File: src/rtl/sparse_weight_packer.sv
// sparse_weight_packer: write-side encoder for the sparse weight memory.
// Accepts a dense signed weight stream and drops the zero or pruned values.
// Each surviving weight is written to the BRAM port as one {index, value} word,
// where index is the element's dense position within the current tensor.
//
// Handshake: an element transfers on a rising edge where in_valid && in_ready.
// in_ready is high for the whole RUN state and low in IDLE. No other
// backpressure is applied.
//
// Optional feature macro: SPARSE_PACK_THRESH_EN. When it is defined, the
// thresh port exists and an element is kept iff |in_data| > thresh.
// Without it, an element is kept iff in_data != 0.
module sparse_weight_packer #(
    parameter int DEPTH       = 1024,
    parameter int INDEX_WIDTH = 12,
    parameter int VALUE_WIDTH = 16
) (
    input  logic                               clk,
    input  logic                               rst_n,
    input  logic                               start,
    input  logic                               in_valid,
    output logic                               in_ready,
    input  logic [VALUE_WIDTH-1:0]             in_data,
    input  logic                               in_last,
`ifdef SPARSE_PACK_THRESH_EN
    input  logic [VALUE_WIDTH-1:0]             thresh,
`endif
    output logic                               wr_en,
    output logic [$clog2(DEPTH)-1:0]           wr_addr,
    output logic [INDEX_WIDTH+VALUE_WIDTH-1:0] wr_data,
    output logic                               busy,
    output logic                               done,
    output logic [$clog2(DEPTH):0]             nnz_count,
    output logic                               overflow,
    output logic                               idx_err
);

    localparam int AW = $clog2(DEPTH);
    localparam int CW = AW + 1;
    localparam int IW = INDEX_WIDTH;
    localparam int VW = VALUE_WIDTH;

    localparam logic [CW-1:0] NNZ_FULL = CW'(DEPTH);
    localparam logic [CW-1:0] NNZ_ONE  = {{(CW-1){1'b0}}, 1'b1};
    localparam logic [IW:0]   IDX_ONE  = {{IW{1'b0}}, 1'b1};

    typedef enum logic {
        IDLE = 1'b0,
        RUN  = 1'b1
    } state_t;

    state_t               state_q, state_d;
    logic                 in_ready_q, in_ready_d;
    logic                 busy_q, busy_d;
    logic                 done_q, done_d;
    logic                 wr_en_q, wr_en_d;
    logic [AW-1:0]        wr_addr_q, wr_addr_d;
    logic [IW+VW-1:0]     wr_data_q, wr_data_d;
    logic [CW-1:0]        nnz_q, nnz_d;
    logic                 overflow_q, overflow_d;
    logic                 idx_err_q, idx_err_d;
    // The extra MSB marks that the dense index has run past 2^IW-1.
    // The counter saturates there, so the error condition stays visible.
    logic [IW:0]          idx_q, idx_d;

    logic                 keep;

`ifdef SPARSE_PACK_THRESH_EN
    logic [VW-1:0]        magnitude;
    // Magnitude as an unsigned VW-bit value, so the most negative input maps to 2^(VW-1).
    always_comb begin
        magnitude = in_data[VW-1] ? (~in_data + {{(VW-1){1'b0}}, 1'b1}) : in_data;
        keep      = (magnitude > thresh);
    end
`else
    // Keep every non-zero weight.
    always_comb begin
        keep = (in_data != '0);
    end
`endif

    // Next-state and next-output logic for the IDLE/RUN controller.
    always_comb begin
        state_d    = state_q;
        in_ready_d = in_ready_q;
        busy_d     = busy_q;
        done_d     = 1'b0;
        wr_en_d    = 1'b0;
        wr_addr_d  = wr_addr_q;
        wr_data_d  = wr_data_q;
        nnz_d      = nnz_q;
        overflow_d = overflow_q;
        idx_err_d  = idx_err_q;
        idx_d      = idx_q;

        case (state_q)
            IDLE: begin
                if (start) begin
                    state_d    = RUN;
                    in_ready_d = 1'b1;
                    busy_d     = 1'b1;
                    nnz_d      = '0;
                    overflow_d = 1'b0;
                    idx_err_d  = 1'b0;
                    idx_d      = '0;
                end
            end
            RUN: begin
                if (in_valid) begin
                    if (idx_q[IW]) begin
                        // No representable index is left, so drop the element.
                        idx_err_d = 1'b1;
                    end else begin
                        idx_d = idx_q + IDX_ONE;
                        if (keep) begin
                            if (nnz_q < NNZ_FULL) begin
                                wr_en_d   = 1'b1;
                                wr_addr_d = nnz_q[AW-1:0];
                                wr_data_d = {idx_q[IW-1:0], in_data};
                                nnz_d     = nnz_q + NNZ_ONE;
                            end else begin
                                overflow_d = 1'b1;
                            end
                        end
                    end
                    if (in_last) begin
                        state_d    = IDLE;
                        in_ready_d = 1'b0;
                        busy_d     = 1'b0;
                        done_d     = 1'b1;
                    end
                end
            end
            default: begin
                state_d    = IDLE;
                in_ready_d = 1'b0;
                busy_d     = 1'b0;
            end
        endcase
    end

    // Register the state and all outputs. Reset is asynchronous and clears everything.
    always_ff @(posedge clk or negedge rst_n) begin
        if (!rst_n) begin
            state_q    <= IDLE;
            in_ready_q <= 1'b0;
            busy_q     <= 1'b0;
            done_q     <= 1'b0;
            wr_en_q    <= 1'b0;
            wr_addr_q  <= '0;
            wr_data_q  <= '0;
            nnz_q      <= '0;
            overflow_q <= 1'b0;
            idx_err_q  <= 1'b0;
            idx_q      <= '0;
        end else begin
            state_q    <= state_d;
            in_ready_q <= in_ready_d;
            busy_q     <= busy_d;
            done_q     <= done_d;
            wr_en_q    <= wr_en_d;
            wr_addr_q  <= wr_addr_d;
            wr_data_q  <= wr_data_d;
            nnz_q      <= nnz_d;
            overflow_q <= overflow_d;
            idx_err_q  <= idx_err_d;
            idx_q      <= idx_d;
        end
    end

    assign in_ready  = in_ready_q;
    assign busy      = busy_q;
    assign done      = done_q;
    assign wr_en     = wr_en_q;
    assign wr_addr   = wr_addr_q;
    assign wr_data   = wr_data_q;
    assign nnz_count = nnz_q;
    assign overflow  = overflow_q;
    assign idx_err   = idx_err_q;

endmodule

File: config.mk
export PLATFORM = ihp-sg13g2
export DESIGN_NAME = sparse_weight_packer
export DESIGN_NICKNAME = d
export VERILOG_FILES = /design/src/rtl/sparse_weight_packer.sv
export SDC_FILE = /design/constraint.sdc
export NUM_CORES = 1
export LEC_CHECK = 0
export ABC_AREA = 1
export BUFFER_PORTS_ARGS = -buffer_cell sg13g2_buf_2
export CAP_MARGIN = 25
export CORE_MARGIN = 20
export CORE_UTILIZATION = 59
export CTS_BUF_LIST = sg13g2_buf_4
export DETAILED_ROUTE_END_ITERATION = 10
export PLACE_DENSITY = 0.89
export SKIP_CTS_REPAIR_TIMING = 1
export SYNTH_ARGS = -nofsm -noshare
export SYNTH_HDL_FRONTEND = slang
export SYNTH_SLANG_ARGS = --single-unit
File: constraint.sdc
create_clock -name clk -period 2.5 [get_ports clk]
set_input_delay 0.5 -clock clk [delete_from_list [all_inputs] [get_ports clk]]
set_output_delay 0.5 -clock clk [all_outputs]
set_load 0.03 [all_outputs]
# ---- After elaboration in Yosys (flattened, before gate mapping)
# Cells that the tools add are included.
dict set report word_totals {
  wordCells 67
  output_inout_bits 55
  regBits 68
}
dict set report op_classes {
  eq_ne 8
  muxes 35
  addsub 2
  n_bitwise 2
  reduce_logical 8
  order_cmp 1
}
# cell n
set ops {}
lappend ops {{$mux 11} 5}
lappend ops {{$mux 13} 3}
lappend ops {{$pmux 13 s2} 1}
lappend ops {{$pmux 11 s2} 1}
lappend ops {{$mux 1} 21}
lappend ops {{$reduce_bool 16->1} 1}
lappend ops {{$reduce_and 5->1} 3}
lappend ops {{$add 13x1->13 const B} 1}
lappend ops {{$ne 2x2->1 const B} 6}
lappend ops {{$add 11x1->11 const B} 1}
lappend ops {{$lt 11x11->1 const B} 1}
lappend ops {{$reduce_and 3->1} 3}
lappend ops {{$pmux 1 s2} 4}
lappend ops {{$ne 2x1->1 const B} 2}
lappend ops {{$not 1->1} 2}
lappend ops {{$reduce_and 2->1} 1}

# ---- Depth between registers and ports, before layout
dict set report depth {
  ltp_word 6
  ltp_mapped 10
  mapped_depth_nobuf 10
}

# ---- Least setup slack after synthesis
# No wires, ideal clock.
dict set report synth_path {
  kind {input to register}
  from {input in_data[12]}
  to {register wr_addr_q[4], in the netlist wr_addr[4]}
  setup_ns 0.123
  n_path_buf 2
  setup_slack_ns 1.215
  arrival_ns 1.162
  stages 8
  path_cell_list {nor2_1 nand2_1 nor2_1 nand2_1 nand3_1 buf_2 buf_4 mux2_1}
}
dict set report synth_via {
  elab_chain_len 2
}
# element line
set synth_rtl {}
lappend synth_rtl {{from (decl)} 23} ;# input logic [VALUE_WIDTH-1:0] in_data,
lappend synth_rtl {{$reduce_bool 16->1} 78} ;# keep = (in_data != '0);
lappend synth_rtl {{$reduce_and 5->1 (no source line)} n/a}
lappend synth_rtl {{to (signal assigned)} 162} ;# wr_addr_q <= wr_addr_d;
lappend synth_rtl {{to (decl)} 57} ;# logic [AW-1:0] wr_addr_q, wr_addr_d;
# No other way between the ends.
# A chain may end at the register's enable or synchronous reset.

# ---- Final worst setup path
dict set report layout_path {
  from {input in_data[12]}
  to {register wr_addr_q[5], in the netlist wr_addr[5]}
}
# Same word-level chain as after synthesis.

==> impl_metrics.yaml <==
outcome:
  status: "finished with violations"
  violations: "max-fanout violations"
sta:
  final.period_utilization_pct: 58.2
  tightest_slew_ns: 0.255
  fin_crit_ns: 1.45
  rsz0062_at_grt: "false"
  whs_ns: 0.290
  clock_skew_ns: 0.00530
  report.final.slew_viol_count: 0
  hold_viol_final: 0
  setup_violations: 0
  drv_fanout: 1
  fmax_ghz: 0.688
  setup_tns_ns: 0
  relSlewSlack_pct: 89.8
synthesis:
  synth_compound_area_share_pct: 6.08
  synthXorXnorAreaFrac_pct: 0
  yosys.area_share.simple_pct: 19.3
  yosys_register_bits: 68
  syn_nets: 318
  synth_comb_area_leader: "simple AND/OR/NAND/NOR gates"
  synth_top_area_share_pct: 61.3
  ys.flop_type: "dfrbpq_1"
  synth_area_leader_cell: "dfrbpq_1"
  yosys_warnings: 1
  synth_mux_area_share_pct: 8.35
  avgSynthCellArea_um2: 18.3
  ys_seq_area_share_pct: 61.3
  ys_types: 22
  yosysMostFrequentCell: "dfrbpq_1"
  synth_common_cells: "68 x dfrbpq_1, 62 x nand2_1, 30 x nor2_1"
  synthTopCellsByArea: "dfrbpq_1 61%, mux2_1 8.3%, nand2_1 8.3%"
  syn_area_um2: 5430
  synth_cells: 297
grt:
  antenna_found_initial: 0
  grt_start_max_net_pins: 17
  grt_remaining_overflow: 0
  track_usage_pct: 7.99
  grt_pass1_wl_mm: 15.9
  grt_pass1_vias: 2456
drt:
  first_pass_iters: 4
  antenna_left: 0
  dr_total_vias: 2327
  drc: 0
  drtIter0Drc: 95
  vias_per_cell: 5.63
  wirelength_mm: 10.3
  wire_per_inst_um: 24.9
clock_tree:
  insertion_delay_ns: 0.28
  cts_tree: "built"
  cts_made_buffers: 17
  htreeDepth: 4
  clock-sinks: 68
  clk_pin_slew_ns: 0.04
  root_buffer: "buf_4"
  cts_buffer_depth: 2
worst_setup_path:
  crit_path_start_kind: "input port"
  cp_max_fo: 8
  crit_required_ns: 2.67
  ff2ff_setup_slack_ns: 1.08
  crit_path_end_kind: "flop"
  cp.arrival_ns: 1.62
  worstSetupPathType: "in -> reg"
  reg2reg_depth: 8
cells_and_area:
  drive_gt1_share_pct: 26.4
  fin_area_um2: 6480
  area_delta_synth_final_pct: 19.3
  nets: 424
  fin_cells: 413
  diodes: 0
die:
  rows: 24
  dieHeight_um: 136
  taps: 0
  die_area_um2: 18500
  pin_count: 76
  fp.dieW_um: 136
  initial_core_util_pct: 62.7
  core_area_um2: 8670
place:
  dpl_cell_area_um2: 6170
  io_buffers: 75
  post-place-cells: 384
  place.gp.congestion: 0.520
  hpwl_mm: 8.08
pwr:
  power_leakage_nw: 175
  power.density_nw_per_um2: 435
  peakVddDrop_v: 0.00424
hold_path:
  hold_depth: 2
  hold_class: "reg -> reg"
flow_run:
  cap_violations: 0
## per-stage QoR
step	power (W)	worst slack [ns]	util, %
floorplan	0.00212	1.22	-
global placement	0.00231	0.861	71.2
detailed placement	0.00233	0.778	71.2
CTS	0.00284	1.06	74.8
global route	0.00293	0.950	74.8
finish	0.00282	1.05	74.8
## power breakdown
group | internal, W | switching (W)
combinational | 0.000191 | 0.000328
sequential | 0.00171 | 0.0000793
clock | 0.000261 | 0.000254
total | 0.00216 | 0.000661
## metal layers
| layer | track usage [%] | up-vias | wire length [um] |
|---|---|---|---|
| Metal1 | - | 1241 | - |
| Metal2 | 20.3 | 1039 | 5490 |
| Metal3 | 12.5 | 47 | 4540 |
| Metal4 | 0.129 | 0 | 268 |
| Metal5 | 0 | - | 0 |
## cell type report
type | instances | area [um2]
flip-flops and latches | 68 | 3330
fillers | 389 | 2180
multi-input cells | 191 | 1830
repair buffers | 95 | 829
clock buffers | 17 | 247
inverters | 30 | 178
clock inverters | 12 | 65.3
## state kept, by name, summed over array words and instances, names as in the netlist
register   flops
wr_en          1
wr_data       28
idx_q         13
idx_err        1
state_q        1
wr_addr       10
done           1
busy           1
overflow       1
nnz_count     11
## path summary, 6_finish.rpt
path / end / startpoint
worst max-delay path: wr_addr[5] / in_data[12]
worst min-delay path: wr_data[21] / wr_data[21]
worst max register to register: wr_addr[5] / state_q
worst min register to register: wr_data[21] / wr_data[21]
max in group asynchronous: wr_addr[1] / rst_n
min in group asynchronous: wr_data[8] / rst_n
## critical path, cell delays in order
cell	delay, ns
buf_2	0.07
nor2_1	0.09
nand2_1	0.07
nor2_1	0.07
nand2_1	0.10
nand3_1	0.10
buf_1	0.20
buf_1	0.23
mux2_1	0.20
## cells in the final DEF (no fill, tap or decap), drive strengths merged
master	Yosys	routed
nand2	67	67
nand3	11	11
mux2	25	25
a21o	1	1
nor4	1	1
o21ai	21	21
a21oi	14	14
nor3	9	9
nand4	2	2
nor2b	5	5
dfrbpq	68	68
buf	8	112
nor2	34	34
nand2b	1	1
inv	30	42
## logic make-up (layout without fill, tap and decap cells)
| kind of cell | after synthesis | count (layout) |
|---|---|---|
| multiplexers | 25 | 25 |
| AO/OA/AOI/OAI | 36 | 36 |
| flip-flops | 68 | 68 |
| AND/OR/NAND/NOR | 130 | 130 |
| buffers and inverters | 38 | 154 |
No activity file was read; power rests on OpenSTA's default activity.
